File: config.mk
export PLATFORM = ihp-sg13g2
export DESIGN_NAME = debug_mem_arbiter
export DESIGN_NICKNAME = d
export VERILOG_FILES = /design/src/rtl/debug_mem_arbiter.sv
export SDC_FILE = /design/constraint.sdc
export NUM_CORES = 1
export LEC_CHECK = 0
export BUFFER_PORTS_ARGS = -buffer_cell sg13g2_buf_2
export CAP_MARGIN = 10
export CORE_MARGIN = 20
export CORE_UTILIZATION = 45
export CTS_CLUSTER_DIAMETER = 30
export DETAILED_ROUTE_END_ITERATION = 8
export GPL_ROUTABILITY_DRIVEN = 0
export GPL_TIMING_DRIVEN = 1
export MAX_ROUTING_LAYER = Metal4
export PLACE_DENSITY = 0.84
export SKIP_LAST_GASP = 1
export SLEW_MARGIN = 20
export SYNTH_ARGS = -nofsm -noshare
export SYNTH_HDL_FRONTEND = slang
export SYNTH_SLANG_ARGS = --single-unit
File: constraint.sdc
create_clock -name CLK -period 8.8 [get_ports CLK]
set_input_delay 1.32 -clock CLK [delete_from_list [all_inputs] [get_ports CLK]]
set_output_delay 1.32 -clock CLK [all_outputs]
set_load 0.03 [all_outputs]
File: src/rtl/debug_mem_arbiter.sv
// Shares the single data-memory port between the core load/store unit and
// the debug unit, and executes debug register-file accesses.
//
// Ports:
//   CLK, RST                     clock, asynchronous active-high reset
//   tx_flag, mode,
//   address_bridged,
//   data_bridged                 debug transaction request (level, held until doneSending)
//   doneSending, data_internal,
//   dbg_error                    debug completion pulse, read result and error flag
//   core_req, core_we,
//   core_addr, core_wdata        core memory request
//   core_rdata, core_gnt,
//   core_stall                   core read data, completion pulse, stall
//   mem_req, mem_we, mem_addr,
//   mem_wdata, mem_rdata,
//   mem_ack                      data-memory port
//   rf_we, rf_addr, rf_wdata,
//   rf_rdata                     register-file debug port
module debug_mem_arbiter #(
  parameter int unsigned TIMEOUT  = 255,
  parameter logic [31:0] ERR_WORD = 32'hDEADBEEF
) (
  input  logic        CLK,
  input  logic        RST,
  input  logic        tx_flag,
  input  logic [2:0]  mode,
  input  logic [31:0] address_bridged,
  input  logic [31:0] data_bridged,
  output logic        doneSending,
  output logic [31:0] data_internal,
  output logic        dbg_error,
  input  logic        core_req,
  input  logic        core_we,
  input  logic [31:0] core_addr,
  input  logic [31:0] core_wdata,
  output logic [31:0] core_rdata,
  output logic        core_gnt,
  output logic        core_stall,
  output logic        mem_req,
  output logic        mem_we,
  output logic [31:0] mem_addr,
  output logic [31:0] mem_wdata,
  input  logic [31:0] mem_rdata,
  input  logic        mem_ack,
  output logic        rf_we,
  output logic [4:0]  rf_addr,
  output logic [31:0] rf_wdata,
  input  logic [31:0] rf_rdata
);

  localparam int unsigned CntW = 10;

  typedef enum logic [2:0] {
    StIdle,
    StCore,
    StDbgMem,
    StDbgRf,
    StDone,
    StRelease
  } state_e;

  state_e          state_q, state_d;
  logic [CntW-1:0] cnt_q, cnt_d;

  logic        mem_req_d, mem_we_d, core_gnt_d, done_d, err_d, rf_we_d;
  logic [31:0] mem_addr_d, mem_wdata_d, core_rdata_d, data_d, rf_wdata_d;
  logic [4:0]  rf_addr_d;

  logic dbg_is_mem, dbg_is_rf, dbg_aligned;

  assign dbg_is_mem  = (mode == 3'b001) || (mode == 3'b010);
  assign dbg_is_rf   = (mode == 3'b101) || (mode == 3'b110);
  assign dbg_aligned = (address_bridged[1:0] == 2'b00);

  assign core_stall = core_req & ~core_gnt;

  always_comb begin
    state_d      = state_q;
    cnt_d        = cnt_q;
    mem_req_d    = mem_req;
    mem_we_d     = mem_we;
    mem_addr_d   = mem_addr;
    mem_wdata_d  = mem_wdata;
    core_rdata_d = core_rdata;
    core_gnt_d   = 1'b0;
    done_d       = 1'b0;
    data_d       = data_internal;
    err_d        = dbg_error;
    rf_we_d      = 1'b0;
    rf_addr_d    = rf_addr;
    rf_wdata_d   = rf_wdata;

    unique case (state_q)
      StIdle: begin
        // Core has fixed priority; a pending debug request waits for the next idle cycle.
        if (core_req) begin
          state_d     = StCore;
          mem_req_d   = 1'b1;
          mem_we_d    = core_we;
          mem_addr_d  = core_addr;
          mem_wdata_d = core_wdata;
        end else if (tx_flag) begin
          if (dbg_is_mem && dbg_aligned) begin
            state_d     = StDbgMem;
            mem_req_d   = 1'b1;
            mem_we_d    = (mode == 3'b010);
            mem_addr_d  = address_bridged;
            mem_wdata_d = data_bridged;
            cnt_d       = '0;
          end else if (dbg_is_rf) begin
            state_d    = StDbgRf;
            rf_addr_d  = address_bridged[4:0];
            rf_wdata_d = data_bridged;
            // x0 is hard-wired: the write completes without a strobe.
            rf_we_d    = (mode == 3'b110) && (address_bridged[4:0] != 5'd0);
          end else begin
            state_d = StDone;
            done_d  = 1'b1;
            data_d  = ERR_WORD;
            err_d   = 1'b1;
          end
        end
      end

      StCore: begin
        if (mem_ack) begin
          state_d      = StIdle;
          core_rdata_d = mem_rdata;
          core_gnt_d   = 1'b1;
          mem_req_d    = 1'b0;
          mem_we_d     = 1'b0;
        end
      end

      StDbgMem: begin
        // An ack in the same cycle as the timeout compare wins.
        if (mem_ack) begin
          state_d   = StDone;
          done_d    = 1'b1;
          data_d    = mem_we ? data_bridged : mem_rdata;
          err_d     = 1'b0;
          mem_req_d = 1'b0;
          mem_we_d  = 1'b0;
        end else if (cnt_q == CntW'(TIMEOUT)) begin
          state_d   = StDone;
          done_d    = 1'b1;
          data_d    = ERR_WORD;
          err_d     = 1'b1;
          mem_req_d = 1'b0;
          mem_we_d  = 1'b0;
        end else begin
          cnt_d = cnt_q + 1'b1;
        end
      end

      StDbgRf: begin
        state_d = StDone;
        done_d  = 1'b1;
        err_d   = 1'b0;
        data_d  = (mode == 3'b101) ? rf_rdata : data_bridged;
      end

      StDone: begin
        state_d = StRelease;
      end

      StRelease: begin
        // Hold off everything until the controller drops its request.
        if (!tx_flag) begin
          state_d = StIdle;
        end
      end

      default: begin
        state_d = StIdle;
      end
    endcase
  end

  always_ff @(posedge CLK or posedge RST) begin
    if (RST) begin
      state_q       <= StIdle;
      cnt_q         <= '0;
      mem_req       <= 1'b0;
      mem_we        <= 1'b0;
      mem_addr      <= '0;
      mem_wdata     <= '0;
      core_rdata    <= '0;
      core_gnt      <= 1'b0;
      doneSending   <= 1'b0;
      data_internal <= '0;
      dbg_error     <= 1'b0;
      rf_we         <= 1'b0;
      rf_addr       <= '0;
      rf_wdata      <= '0;
    end else begin
      state_q       <= state_d;
      cnt_q         <= cnt_d;
      mem_req       <= mem_req_d;
      mem_we        <= mem_we_d;
      mem_addr      <= mem_addr_d;
      mem_wdata     <= mem_wdata_d;
      core_rdata    <= core_rdata_d;
      core_gnt      <= core_gnt_d;
      doneSending   <= done_d;
      data_internal <= data_d;
      dbg_error     <= err_d;
      rf_we         <= rf_we_d;
      rf_addr       <= rf_addr_d;
      rf_wdata      <= rf_wdata_d;
    end
  end

endmodule
File: ihp-sg13g2_excerpts/config.mk
# From ihp-sg13g2/config.mk (excerpt)
# A value set with ?= is a default, which the design's own settings replace.
export DONT_USE_CELLS += \
sg13g2_lgcp_1 \
sg13g2_sighold \
sg13g2_slgcp_1 \
sg13g2_dfrbp_2
export CORE_MARGIN ?= 17.5
export PLACE_DENSITY ?= 0.65
export MIN_ROUTING_LAYER    ?= Metal2
export MAX_ROUTING_LAYER    ?= Metal5
File: ihp-sg13g2_excerpts/tech.lef
# From ihp-sg13g2/lef/sg13g2_tech.lef (excerpt)
LAYER Metal1
  TYPE ROUTING ;
  DIRECTION HORIZONTAL ;
  PITCH 0.42 ;
  WIDTH 0.16 ;
END Metal1
LAYER Metal2
  TYPE ROUTING ;
  DIRECTION VERTICAL ;
  PITCH 0.48 ;
  WIDTH 0.20 ;
END Metal2
LAYER Metal3
  TYPE ROUTING ;
  DIRECTION HORIZONTAL ;
  PITCH 0.42 ;
  WIDTH 0.20 ;
END Metal3
LAYER Metal4
  TYPE ROUTING ;
  DIRECTION VERTICAL ;
  PITCH 0.48 ;
  WIDTH 0.20 ;
END Metal4
LAYER Metal5
  TYPE ROUTING ;
  DIRECTION HORIZONTAL ;
  PITCH 0.42 ;
  WIDTH 0.20 ;
END Metal5
# From ihp-sg13g2/lef/sg13g2_stdcell.lef (excerpt)
SITE CoreSite
  CLASS CORE ;
  SIZE 0.48 BY 3.78 ;
END CoreSite
File: ihp-sg13g2_excerpts/setRC.tcl
# From ihp-sg13g2/setRC.tcl (excerpt)
# Resistance in kohm and capacitance in pF, per um of wire. Final timing uses extracted values instead.
set_layer_rc -layer Metal2 -resistance 2.53519E-03 -capacitance 1.69121E-04
set_layer_rc -layer Metal3 -resistance 1.54329E-03 -capacitance 1.82832E-04
set_layer_rc -layer Metal4 -resistance 6.31424E-04 -capacitance 1.66454E-04
set_layer_rc -layer Metal5 -resistance 6.84051E-04 -capacitance 8.57431E-05
set_wire_rc -signal -resistance 2.07259E-03 -capacitance 1.73072E-04
set_wire_rc -clock -resistance 2.48603E-03 -capacitance 1.44812E-04
File: ihp-sg13g2_excerpts/cells.lib
/* Excerpt of the cell library that the flow read, with its values unchanged. It holds, for a
   selection of cell families, the type with the most total area after synthesis of run 1. It also
   covers part of the worst setup path after synthesis of run 1. Delay tables are given for some
   arcs of that path. Further tables are examples, with their first few index points only. Other
   cells, attributes and tables are omitted. */
/* ihp-sg13g2/lib/sg13g2_stdcell_typ_1p20V_25C.lib */
library (sg13g2_stdcell_typ_1p20V_25C) {
  delay_model : table_lookup;
  capacitive_load_unit (1,pf);
  leakage_power_unit : "1pW";
  time_unit : "1ns";
  voltage_unit : "1V";
  nom_temperature : 25;
  nom_voltage : 1.2;
  operating_conditions (sg13g2_stdcell_typ_1p20V_25C) {
    process : 1;
    temperature : 25;
    voltage : 1.2;
  }
  lu_table_template (TIMING_DELAY_7x7ds1) {
    variable_1 : input_net_transition;
    variable_2 : total_output_net_capacitance;
  }
  power_lut_template (passive_POWER_7x1ds1) {
    variable_1 : input_transition_time;
  }
  cell (sg13g2_buf_2) {
    area : 9.072;
    pin (X) {
      direction : "output";
      function : "A";
      timing () {
        related_pin : "A";
        timing_sense : positive_unate;
        timing_type : combinational;
        cell_rise (TIMING_DELAY_7x7ds1) {
          index_1 ("0.0186, 0.0966, 0.174, 0.3294, 0.6408, 1.263, 2.5074");
          index_2 ("0.001, 0.0468, 0.078, 0.1296, 0.216, 0.36, 0.6");
          values ( \
            "0.0560683, 0.126202, 0.169967, 0.241918, 0.362315, 0.562233, 0.895548", \
            "0.0935084, 0.164723, 0.20844, 0.280341, 0.400506, 0.601202, 0.934418", \
            "0.117733, 0.190429, 0.234213, 0.306203, 0.42641, 0.626761, 0.960431", \
            "0.152792, 0.229717, 0.272788, 0.344359, 0.46425, 0.664215, 0.997503", \
            "0.200937, 0.287749, 0.330368, 0.401223, 0.520785, 0.719891, 1.05289", \
            "0.26609, 0.368462, 0.411913, 0.48229, 0.601108, 0.800279, 1.13212", \
            "0.354724, 0.48041, 0.528316, 0.600564, 0.719995, 0.917843, 1.24889" \
          );
        }
      }
    }
    pin (A) {
      direction : "input";
      capacitance : 0.00261926;
      rise_capacitance : 0.002663;
      fall_capacitance : 0.00257552;
    }
  }
  cell (sg13g2_dfrbpq_1) {
    area : 48.9888;
    cell_leakage_power : 510.516;
    pin (Q) {
      direction : "output";
      function : "IQ";
    }
    pin (CLK) {
      direction : "input";
      capacitance : 0.00276968;
      rise_capacitance : 0.00296935;
      fall_capacitance : 0.00253673;
      internal_power () {
        rise_power (passive_POWER_7x1ds1) {
          index_1 ("0.0186, 0.0966");
          values ( \
            "0.0110468, 0.0106605" \
          );
        }
      }
    }
    pin (D) {
      direction : "input";
      capacitance : 0.00141962;
      rise_capacitance : 0.00140953;
      fall_capacitance : 0.00142972;
    }
    pin (RESET_B) {
      direction : "input";
      capacitance : 0.00508666;
      rise_capacitance : 0.00509659;
      fall_capacitance : 0.00507838;
    }
    ff (IQ,IQN) {
      clear : "RESET_B'";
      clocked_on : "CLK";
      next_state : "D";
    }
  }
  cell (sg13g2_mux2_1) {
    area : 18.144;
    cell_leakage_power : 246.339;
    pin (X) {
      direction : "output";
      function : "(!S*A0)+(S*A1)";
    }
    pin (A0) {
      direction : "input";
      capacitance : 0.00278055;
      rise_capacitance : 0.00282301;
      fall_capacitance : 0.00273808;
    }
    pin (A1) {
      direction : "input";
      capacitance : 0.00288461;
      rise_capacitance : 0.0029269;
      fall_capacitance : 0.00284232;
    }
    pin (S) {
      direction : "input";
      capacitance : 0.00505031;
      rise_capacitance : 0.00509659;
      fall_capacitance : 0.00500403;
    }
  }
  cell (sg13g2_nor2_1) {
    area : 7.2576;
    cell_leakage_power : 82.9235;
    pin (Y) {
      direction : "output";
      function : "!(A+B)";
    }
    pin (A) {
      direction : "input";
      capacitance : 0.00304068;
      rise_capacitance : 0.00301218;
      fall_capacitance : 0.00306918;
    }
    pin (B) {
      direction : "input";
      capacitance : 0.00291906;
      rise_capacitance : 0.00299277;
      fall_capacitance : 0.00284534;
    }
  }
  cell (sg13g2_nor2b_1) {
    area : 9.072;
    pin (Y) {
      direction : "output";
      function : "!(A+!B_N)";
      timing () {
        related_pin : "B_N";
        timing_sense : positive_unate;
        timing_type : combinational;
        cell_rise (TIMING_DELAY_7x7ds1) {
          index_1 ("0.0186, 0.0966, 0.174, 0.3294, 0.6408, 1.263, 2.5074");
          index_2 ("0.001, 0.0234, 0.039, 0.0648, 0.108, 0.18, 0.3");
          values ( \
            "0.0718906, 0.203199, 0.292994, 0.441362, 0.689935, 1.10338, 1.79305", \
            "0.105429, 0.236985, 0.327056, 0.475574, 0.724119, 1.13847, 1.82787", \
            "0.126989, 0.258726, 0.348764, 0.49739, 0.746092, 1.15988, 1.85035", \
            "0.15766, 0.290193, 0.380441, 0.529099, 0.777586, 1.19165, 1.88131", \
            "0.199678, 0.335331, 0.425212, 0.574097, 0.822785, 1.23694, 1.92687", \
            "0.257633, 0.399417, 0.489182, 0.638048, 0.887326, 1.3009, 1.99071", \
            "0.33249, 0.488753, 0.578974, 0.728364, 0.977157, 1.39116, 2.08124" \
          );
        }
      }
    }
    pin (A) {
      direction : "input";
      capacitance : 0.00292348;
      rise_capacitance : 0.00299738;
      fall_capacitance : 0.00284958;
    }
    pin (B_N) {
      direction : "input";
      capacitance : 0.00226593;
      rise_capacitance : 0.00229613;
      fall_capacitance : 0.00223574;
    }
  }
  cell (sg13g2_o21ai_1) {
    area : 9.072;
    cell_leakage_power : 126.64;
    pin (Y) {
      direction : "output";
      function : "!((A1+A2)*B1)";
    }
    pin (A1) {
      direction : "input";
      capacitance : 0.00337155;
      rise_capacitance : 0.00346418;
      fall_capacitance : 0.00327892;
    }
    pin (A2) {
      direction : "input";
      capacitance : 0.0033406;
      rise_capacitance : 0.00352754;
      fall_capacitance : 0.00315366;
    }
    pin (B1) {
      direction : "input";
      capacitance : 0.00320963;
      rise_capacitance : 0.00329962;
      fall_capacitance : 0.00311964;
    }
  }
}
# Yosys cells after proc, flatten, opt, wreduce, memory -nomap -nowiden

Cells that the tools add are included.
W data, S select, Z words.

Logic and storage cells: 122
Output and inout port bits: 172
Bits in registers: 184

Add/sub/neg operators: 1
Equality and inequality tests: 22
Bitwise logic cells: 4
Muxes and demuxes: 62
Reduce and logical (&&, ||, !) cells: 19

Operators with widths:

| kind                    | count |
|---|---|
| $mux W32                | 14 |
| $pmux W32 S3            | 1 |
| $mux W10                | 5 |
| $mux W1                 | 28 |
| $mux W3                 | 8 |
| $pmux W10 S2            | 1 |
| $ne A2 B2 Y1 const B    | 9 |
| $pmux W3 S6             | 1 |
| $eq A3 B3 Y1 const B    | 4 |
| $pmux W1 S3             | 4 |
| $reduce_and A6 Y1       | 2 |
| $add A10 B1 Y10 const B | 1 |
| $eq A10 B8 Y1 const B   | 1 |
| $reduce_and A5 Y1       | 2 |
| $eq A3 B2 Y1 const B    | 3 |
| $ne A3 B3 Y1 const B    | 3 |
| $eq A3 B1 Y1 const B    | 2 |
| $reduce_bool A2 Y1      | 3 |
| $reduce_bool A3 Y1      | 2 |
| $reduce_bool A5 Y1      | 1 |
| $reduce_and A4 Y1       | 1 |
| $logic_not A3 Y1        | 1 |
| $not A1 Y1              | 3 |
| $reduce_and A3 Y1       | 1 |
| other kinds (5)         | 7 |

# Logic depth before layout (Yosys ltp)

Gate-level depths: netlist of run 1.

Word-level depth: 7
Depth in mapped cells: 9
Depth with buffers taken out: 6

# Worst setup path after synthesis of run 1

OpenSTA, ideal clock, no wires.

Kind: input port to output port
From: input port core_req
To: output port core_stall
Setup slack: 5355 ps
Data arrival time: 2125 ps
Cell stages on the path: 4
Data required time: 7480 ps
Path through: buf_2 buf_1 buf_1 nor2b_1

Word-level cells in the longest chain between the ends: 1

RTL lines:

| item          | RTL line | source |
|---|---|---|
| from (decl)   | 33       | `input logic core_req,` |
| $and A1 B1 Y1 | 76       | `assign core_stall = core_req & ~core_gnt;` |
| to (decl)     | 39       | `output logic core_stall,` |

Every way passes these cells.

# Worst setup path in the final report of run 1

From: input port core_req
To: register mem_wdata[10]

Word-level cells in the longest chain between the ends: 2

RTL lines:

| item                                | RTL line | source |
|---|---|---|
| $reduce_bool A2 Y1 (no source line) | --       |  |
| $reduce_and A3 Y1 (no source line)  | --       |  |
| to (signal assigned)                | 203      | `mem_wdata <= mem_wdata_d;` |
| to (decl)                           | 43       | `output logic [31:0] mem_wdata,` |

Parallel ways exist; a longest one is shown, timed or not.
A chain may end at the register's enable or synchronous reset.

# Use of the excerpt's cells after synthesis of run 1

Cells by type:

| library cell     | count | total area (um2) |
|---|---|---|
| dfrbpq_1         | 184   | 9013.9 |
| mux2_1           | 262   | 4753.7 |
| o21ai_1          | 49    | 444.5 |
| nor2_1           | 45    | 326.6 |
| buf_2            | 16    | 145.2 |
| nor2b_1          | 6     | 54.4 |
| other types (24) | 187   | 1786.6 |
| all cells        | 749   | 16525.0 |

# Cell delays on the worst setup path before layout of run 1

OpenSTA, ideal clock, no wires.

Kind: input port to output port
Arrival at the input port: 1.3200 ns

Arc by arc:

| library cell | timing arc | edge in and out | slew at the input (ns) | fanout | load (pF) | arc delay (ns) |
|---|---|---|---|---|---|---|
| buf_2        | A -> X     | rise -> rise    | 0.0000                 | 10     | 0.0250    | 0.0838 |
| buf_1        | A -> X     | rise -> rise    | 0.0612                 | 10     | 0.0419    | 0.1854 |
| buf_1        | A -> X     | rise -> rise    | 0.1782                 | 10     | 0.0460    | 0.2349 |
| nor2b_1      | B_N -> Y   | rise -> rise    | 0.1956                 | 1      | 0.0300    | 0.3012 |

Data arrival time: 2.1253 ns
Data required time: 7.4800 ns
Setup slack: 5.3547 ns

==> results.yml, run 1 <==
status:
  status: "complete, but fails checks"
  violations: "max-fanout violations"
detailed_routing:
  drt-total-wl_mm: 43.9
  vias: 7351
  avgRoutedWirePerCell_um: 36.3
  drc: 0
  drt-pass1-iter-count: 4
  routed_via_density: 6.07
  ant_nets: 0
  drt_iter0_markers: 361
timing:
  slew_violations: 0
  finalSetupTns_ns: 0
  fin_crit_ns: 3.05
  final_hold_viol_count: 0
  setup_violations: 0
  hold_slack_ns: 0.298
  max_slew_margin: 0.805
  fmax_ghz: 0.328
  drv_fanout: 1
  rsz0062_at_grt: "no"
  clock_skew_ns: 0.00905
  worst_pin_slew_ns: 0.490
  worst_slack_ns: 5.75
  min_period_over_period: 0.346
yosys:
  synth_warnings: 1
  avgSynthCellArea_um2: 22.1
  syn_area_um2: 16500
  yosys.area.top_type_share: 0.545
  synth-main-ff-cell: "dfrbpq_1"
  synthTopCellsByArea: "dfrbpq_1 55%, mux2_1 29%, o21ai_1 2.7%"
  synth_seq_cells: 184
  ys_types: 30
  syn_nets: 950
  synth-seq-area-share: 0.545
  syn-instance-count: 749
  yosysMostFrequentCell: "mux2_1"
  synthTopCellsByCount: "262 x mux2_1, 184 x dfrbpq_1, 49 x o21ai_1"
  yosysTopAreaCell: "dfrbpq_1"
critical_path:
  cp_slowest_cell: "nand3_1"
  crit_path_cell_trace: "buf_2 > buf_1 > buf_1 > nand2b_1 > nand3_1 > buf_1 > buf_1 > buf_1 > buf_1 > mux2_1"
  cpMostUsedCell: "buf_1"
  path_max_fanout: 8
  slowest_delay_ns: 0.35
  start_kind: "primary input"
  crit_type: "primary input to flop"
  arrival_ns: 3.30
  worst_ep_required_time_ns: 9.05
  cp-end-kind: "flop"
floorplanning:
  die-area_um2: 53700
  die_w_um: 232
  io_pins: 373
  row_count: 49
  taps: 0
  core_area_um2: 35400
  start_util: 0.467
  fp.dieH_um: 232
clock_network:
  ctsHoldBuffers: 0
  cts_buffers: 49
  cts_buffer_depth: 3
  root_buffer: "buf_8"
  cts_max_level: 5
  clock_latency_ns: 0.37
  cts_setup_buffers: 0
  cts_num_sinks: 184
  cts_resized: 0
  clk_pin_slew_ns: 0.03
  tritoncts: "built"
pwr:
  p_total_mw: 3.71
  irDropWorstVdd_mv: 3.64
  p_leak_nw: 1060
  p_per_area_nw_per_um2: 173
grt:
  antenna_found_initial: 0
  grt_start_max_net_pins: 17
  grt_pass1_wl_mm: 63.2
  grt_pass1_vias: 7901
  grt_use_total: 0.146
  grt_overflow: 0
layout:
  layout.nets: 1406
  fill_cells: 1700
  antenna_cells: 0
  drive_gt1_frac: 0.351
  syn_to_final_growth_pct: 30.1
  seqCellArea_um2: 9010
  multi_input_area_um2: 6790
run:
  maxCapViolCount: 0
place:
  dpl_worst_slack_ns: 5.42
  dp_hpwl_mm: 35.9
  io_buffers: 372
hold_path:
  hold_class: "flop to flop"
-- cell families (layout without fill, tap and decap cells) --
family          Yosys count  after routing  synth area share
mux                     262            262             0.288
flops                   184            184             0.545
simple gates            125            125            0.0646
compound gates           99             99            0.0566
buf+inv                  77            539            0.0439
xor+xnor                  2              2           0.00176
-- layer usage --
| metal | wire length (um) | part of all wire | global-route usage |
|---|---|---|---|
| Metal5 | 0 | 0 | - |
| Metal3 | 20100 | 0.46 | 0.172 |
| Metal2 | 22200 | 0.51 | 0.252 |
| Metal4 | 1590 | 0.036 | 0.00551 |
-- power by group --
part           internal, mW  switching (mW)
clock                 0.542           0.267
combinational         0.485           0.650
sequential             1.62           0.139
-- cell type report --
cell class,count,share of cell area
flip-flops and latches,184,0.419
multi-input cells,488,0.316
repair buffers,459,0.186
clock inverters,8,0.00203
clock buffers,49,0.0700
inverters,23,0.00642
-- worst paths after layout --
kind                                      end  slack (ns)  depth (start not counted)        from
worst max-delay path            mem_wdata[10]        5.75                         10    core_req
worst min-delay path                 cnt_q[9]        0.30                          1    cnt_q[9]
worst max register to register  mem_wdata[10]        6.63                          8  state_q[0]
worst min register to register       cnt_q[9]        0.30                          1    cnt_q[9]
max in group asynchronous        rf_wdata[23]        6.15                          8         RST
min in group asynchronous        mem_addr[11]        1.25                          2         RST
-- worst max-delay path: cells and delay by family --
kind | cells | cell delay, ns
buffers and inverters | 7 | 1.32
multiplexers | 1 | 0.18
AND/OR/NAND/NOR | 2 | 0.46
-- sequential cells by signal (all words and copies together) (netlist names), 3 cells and up --
| signal | count |
|---|---|
| cnt_q | 10 |
| state_q | 3 |
| core_rdata | 32 |
| rf_addr | 5 |
| mem_addr | 32 |
| mem_wdata | 32 |
| data_internal | 32 |
| rf_wdata | 32 |
-- cell usage in the layout, fill, tap and decap left out, types with 2 or more instances in the layout --
cell,synthesis,routed
nand2b_1,28,28
o21ai_1,49,49
and3_1,3,3
nor2_1,45,45
nand3b_1,2,2
mux2_1,262,262
and2_1,6,6
or2_1,4,4
dfrbpq_1,184,184
buf_8,1,33
nand2_1,10,10
buf_16,3,16
nand3_1,9,9
nor2b_1,6,6
nor3_1,7,7
inv_1,22,30
a22oi_1,15,15
a21oi_1,33,33
nor4_1,2,2
buf_1,29,87
buf_2,16,372
-- stage by stage --
step / utilization / area, um^2 / instances
global route: 0.607 / 21500 / 1211
floorplan: - / 16500 / 749
finish: 0.607 / 21500 / 1211
global placement: 0.564 / 19900 / 1154
detailed placement: 0.564 / 19900 / 1154
CTS: 0.607 / 21500 / 1211
(Power assumes the default switching activity.)
==> inputs of run 2 (changes only) <==
- ABC_AREA: default -> 1
- PLACE_DENSITY: 0.84 -> 0.87
- clock period: 8.8 -> 2.8 ns (I/O delays scaled with it)
==> results.yml, run 2 <==
grt:
  grt_overflow: 0
  grt_pass1_vias: 9021
  grt_use_total: 0.157
  antenna_found_initial: 0
  grt_start_max_net_pins: 17
  grt_pass1_wl_mm: 68.8
  metal4_usage: 0.00496
  use_metal2: 0.265
  gr-usage-metal3: 0.192
  top_usage_layer: "Metal2"
clock_network:
  ctsHoldBuffers: 0
  clk_pin_slew_ns: 0.03
  cts_buffer_depth: 3
  cts_resized: 0
  cts_num_sinks: 184
  clock_latency_ns: 0.37
  tritoncts: "built"
  root_buffer: "buf_8"
  cts_buffers: 49
  cts_max_level: 5
  cts_setup_buffers: 0
detailed_routing:
  drt-pass1-iter-count: 5
  avgRoutedWirePerCell_um: 31.6
  drt_iter0_markers: 657
  ant_nets: 0
  metal3_length_mm: 22.2
  vias: 8943
  drc: 0
  drt-total-wl_mm: 47.2
  wl_metal2_mm: 23.1
  routed_via_density: 6.00
  wl_metal4_mm: 1.79
floorplanning:
  row_count: 49
  start_util: 0.465
  fp.dieH_um: 231
  die_w_um: 231
  io_pins: 373
  core_area_um2: 35200
  die-area_um2: 53200
  taps: 0
hold_path:
  hold_class: "primary input to flop"
yosys:
  synth_seq_cells: 184
  avgSynthCellArea_um2: 16.3
  yosys.area.top_type_share: 0.551
  synthTopCellsByArea: "dfrbpq_1 55%, o21ai_1 8.9%, nand2_1 8.4%"
  synth_warnings: 1
  syn_nets: 1206
  ys_types: 29
  synth-seq-area-share: 0.551
  synthTopCellsByCount: "189 x nand2_1, 184 x dfrbpq_1, 161 x o21ai_1"
  yosysTopAreaCell: "dfrbpq_1"
  synth-main-ff-cell: "dfrbpq_1"
  yosysMostFrequentCell: "nand2_1"
  syn-instance-count: 1005
  syn_area_um2: 16400
run:
  maxCapViolCount: 0
pwr:
  p_total_mw: 11.7
  p_leak_nw: 1020
  irDropWorstVdd_mv: 11.2
  p_per_area_nw_per_um2: 541
critical_path:
  rr_endpoint: "cnt_q[5]"
  crit_type: "flop to flop"
  cp-end-kind: "flop"
  worst_ep_required_time_ns: 3.03
  arrival_ns: 2.04
  r2r_slack_ns: 0.99
  endpoint: "cnt_q[5]"
  start_kind: "flop"
  worst-r2r-cell-count: 10
  crit_path_start: "cnt_q[0]"
  reg2reg_from: "cnt_q[0]"
  path_max_fanout: 8
layout:
  antenna_cells: 0
  drive_gt1_frac: 0.297
  layout_commonest_cell: "buf_2"
  syn_to_final_growth_pct: 31.9
  final_cell_mix: "374 x buf_2, 189 x nand2_1, 184 x dfrbpq_1"
  layout.nets: 1686
  stdcell_count: 1491
place:
  dp_hpwl_mm: 39.1
  place_inst: 1434
  io_buffers: 372
  dpl_worst_slack_ns: 0.827
timing:
  max_slew_margin: 0.818
  rsz0062_at_grt: "no"
  drv_fanout: 1
  final_hold_viol_count: 0
  worst_slack_ns: 0.992
  hold_slack_ns: 0.241
  min_period_over_period: 0.646
  finalSetupTns_ns: 0
  clock_skew_ns: 0.00639
  fmax_ghz: 0.553
  fin_crit_ns: 1.81
  slew_violations: 0
  worst_pin_slew_ns: 0.457
  setup_violations: 0
status:
  status: "complete, but fails checks"
  violations: "max-fanout violations"
run 2: power breakdown:
group / total (mW) / internal [mW] / switching, mW
Combinational: 3.64 / 1.31 / 2.33
Clock: 2.53 / 1.70 / 0.830
Sequential: 5.50 / 5.08 / 0.421
run 2: cell type report:
class,count,area (um^2)
fillers,1785,13600
flip-flops and latches,184,9010
clock inverters,8,43.5
repair buffers,493,4270
clock buffers,49,1500
multi-input cells,682,6320
inverters,75,426
run 2: how the worst min path moves through the flow:
stage	startpoint	endpoint	slack, ns	depth (start not counted)
after floorplan	cnt_q[5]	cnt_q[5]	0.28	2
after global placement	rf_addr[2]	rf_addr[2]	0.28	2
after detailed placement	data_internal[4]	data_internal[4]	0.28	2
after CTS	mem_rdata[11]	core_rdata[11]	0.22	3
after global routing	mem_rdata[11]	core_rdata[11]	0.23	3
final	mem_rdata[11]	core_rdata[11]	0.24	3
run 2: cell families after synthesis:
family | share of synthesized area
XOR/XNOR | 0.00177
AND/OR/NAND/NOR | 0.178
flip-flops | 0.551
multiplexers | 0.0588
buffers and inverters | 0.0630
AO/OA/AOI/OAI | 0.148
run 2: stage by stage:
| step | utilization | cell area [um^2] |
|---|---|---|
| finish | 0.613 | 21600 |
| floorplan | - | 16400 |
| global placement | 0.569 | 20000 |
| detailed placement | 0.569 | 20000 |
| global route | 0.613 | 21600 |
| CTS | 0.613 | 21600 |
run 2: metal layers:
layer,vias up,share of wire
Metal4,0,0.038
Metal5,-,0
Metal1,4440,-
Metal3,306,0.47
Metal2,4197,0.49
run 2: critical path, stage by stage (launching register included):
cell      delay [ns]
dfrbpq_1        0.23
nand2_2         0.11
nor3_2          0.14
nand3_1         0.23
nor3_2          0.20
nand3_1         0.18
nand2_2         0.06
buf_1           0.18
buf_1           0.22
nand2_1         0.08
o21ai_1         0.05
==> inputs of run 3 (changes only) <==
- PLACE_DENSITY: 0.87 -> 0.84
- clock period: 2.8 -> 1.7 ns (I/O delays scaled with it)
==> results.yml, run 3 (same netlist as run 2, synthesis figures left out) <==
critical_path:
  arrival_ns: 1.79
  worst_ep_required_time_ns: 1.94
  crit_type: "flop to flop"
  start_kind: "flop"
  cp-end-kind: "flop"
  path_max_fanout: 8
floorplanning:
  row_count: 49
  start_util: 0.465
  io_pins: 373
  die_w_um: 231
  taps: 0
  core_area_um2: 35200
  die-area_um2: 53200
  fp.dieH_um: 231
detailed_routing:
  drc: 0
  drt_iter0_markers: 504
  wl_metal2_mm: 23.6
  vias: 8937
  routed_via_density: 5.91
  metal3_length_mm: 21.9
  ant_nets: 0
  drt-pass1-iter-count: 4
  avgRoutedWirePerCell_um: 31.1
  wl_metal4_mm: 1.59
  drt-total-wl_mm: 47.1
status:
  violations: "max-fanout violations"
  status: "complete, but fails checks"
layout:
  fill_cells: 1812
  layout_commonest_cell: "buf_2"
  syn_to_final_growth_pct: 33.6
  multi_input_area_um2: 6320
  drive_gt1_frac: 0.307
  fin_area_um2: 21900
  layout.nets: 1708
  seqCellArea_um2: 9010
  antenna_cells: 0
  final_cell_mix: "388 x buf_2, 189 x nand2_1, 184 x dfrbpq_1"
pwr:
  clkPwrFrac: 0.217
  p_per_area_nw_per_um2: 884
  p_leak_nw: 996
  netSwitchingFraction: 0.307
  comb_power_share: 0.313
  irDropWorstVdd_mv: 16.7
  p_int_mw: 13.4
  p_sw_mw: 5.92
  seqPwrFrac: 0.470
  p_total_mw: 19.3
clock_network:
  cts_buffer_depth: 3
  cts_buffers: 49
  root_buffer: "buf_8"
  cts_setup_buffers: 0
  cts_resized: 0
  tritoncts: "built"
  cts_max_level: 5
  clk_pin_slew_ns: 0.03
  cts_num_sinks: 184
  ctsHoldBuffers: 0
  clock_latency_ns: 0.37
timing:
  worst_pin_slew_ns: 0.365
  rsz0062_at_grt: "no"
  min_period_over_period: 0.910
  clock_skew_ns: 0.00813
  finalSetupTns_ns: 0
  max_slew_margin: 0.854
  drv_fanout: 1
  slew_violations: 0
  fmax_ghz: 0.646
  setup_violations: 0
  fin_crit_ns: 1.55
  final_hold_viol_count: 0
place:
  dp_hpwl_mm: 39.3
  placed_area_um2: 20300
  io_buffers: 372
grt:
  grt_start_max_net_pins: 17
  antenna_found_initial: 0
  grt_pass1_vias: 8943
  grt_use_total: 0.157
  grt_pass1_wl_mm: 68.6
  grt_overflow: 0
run:
  maxCapViolCount: 0
hold_path:
  hold_class: "primary input to flop"
run 3: cell count changes in the layout (fill, tap and decap cells not counted), sizes merged:
cell and delta:
buf +22
run 3: per-layer routing:
| metal | track usage | share of wire | vias to the layer above |
|---|---|---|---|
| Metal1 | - | - | 4492 |
| Metal2 | 0.269 | 0.50 | 4190 |
| Metal3 | 0.189 | 0.46 | 255 |
| Metal4 | 0.00220 | 0.034 | 0 |
| Metal5 | - | 0 | - |
run 3: worst paths after layout:
kind | start | endpoint | slack (ns) | cells past startpoint
max | state_q[0] | mem_addr[27] | 0.15 | 10
min | mode[2] | rf_we | 0.07 | 3
max reg2reg | state_q[0] | mem_addr[27] | 0.15 | 10
min reg2reg | core_rdata[13] | core_rdata[13] | 0.29 | 2
max in group asynchronous | RST | doneSending | 1.00 | 4
min in group asynchronous | RST | data_internal[14] | 0.15 | 2
run 3: power by group through the flow:
stage	clock network (mW)	registers [mW]	logic (mW)
global route	4.41	9.21	6.43
finish	4.20	9.08	6.04
detailed placement	0	9.11	6.03
CTS	4.23	9.08	6.05
global placement	0	9.05	5.90
floorplan	0	10.6	2.08
run 3: final cells by class:
cell class | count | share of cell area
Clock inverter | 8 | 0.00199
Multi-Input combinational cell | 682 | 0.289
Timing Repair Buffer | 515 | 0.208
Inverter | 75 | 0.0197
Sequential cell | 184 | 0.412
Clock buffer | 49 | 0.0688
run 3: critical path, cell delays in order, from the launching register on:
cell,delay (ns)
dfrbpq_1,0.23
nor2_1,0.14
nand2_1,0.13
inv_1,0.11
nand4_1,0.17
nand2_1,0.13
buf_8,0.12
buf_1,0.11
buf_1,0.16
nor2_1,0.06
a21oi_1,0.06
run 3: through the flow:
| stage | hold slack, ns | setup slack [ns] | util | instances |
|---|---|---|---|---|
| after global routing | 0.0597 | 0.0130 | 0.621 | 1513 |
| after CTS | 0.0581 | 0.119 | 0.620 | 1511 |
| after floorplan | 0.276 | 0.431 | - | 1005 |
| after detailed placement | 0.279 | 0.127 | 0.576 | 1454 |
| final | 0.0745 | 0.153 | 0.621 | 1513 |
| after global placement | 0.276 | 0.206 | 0.576 | 1454 |
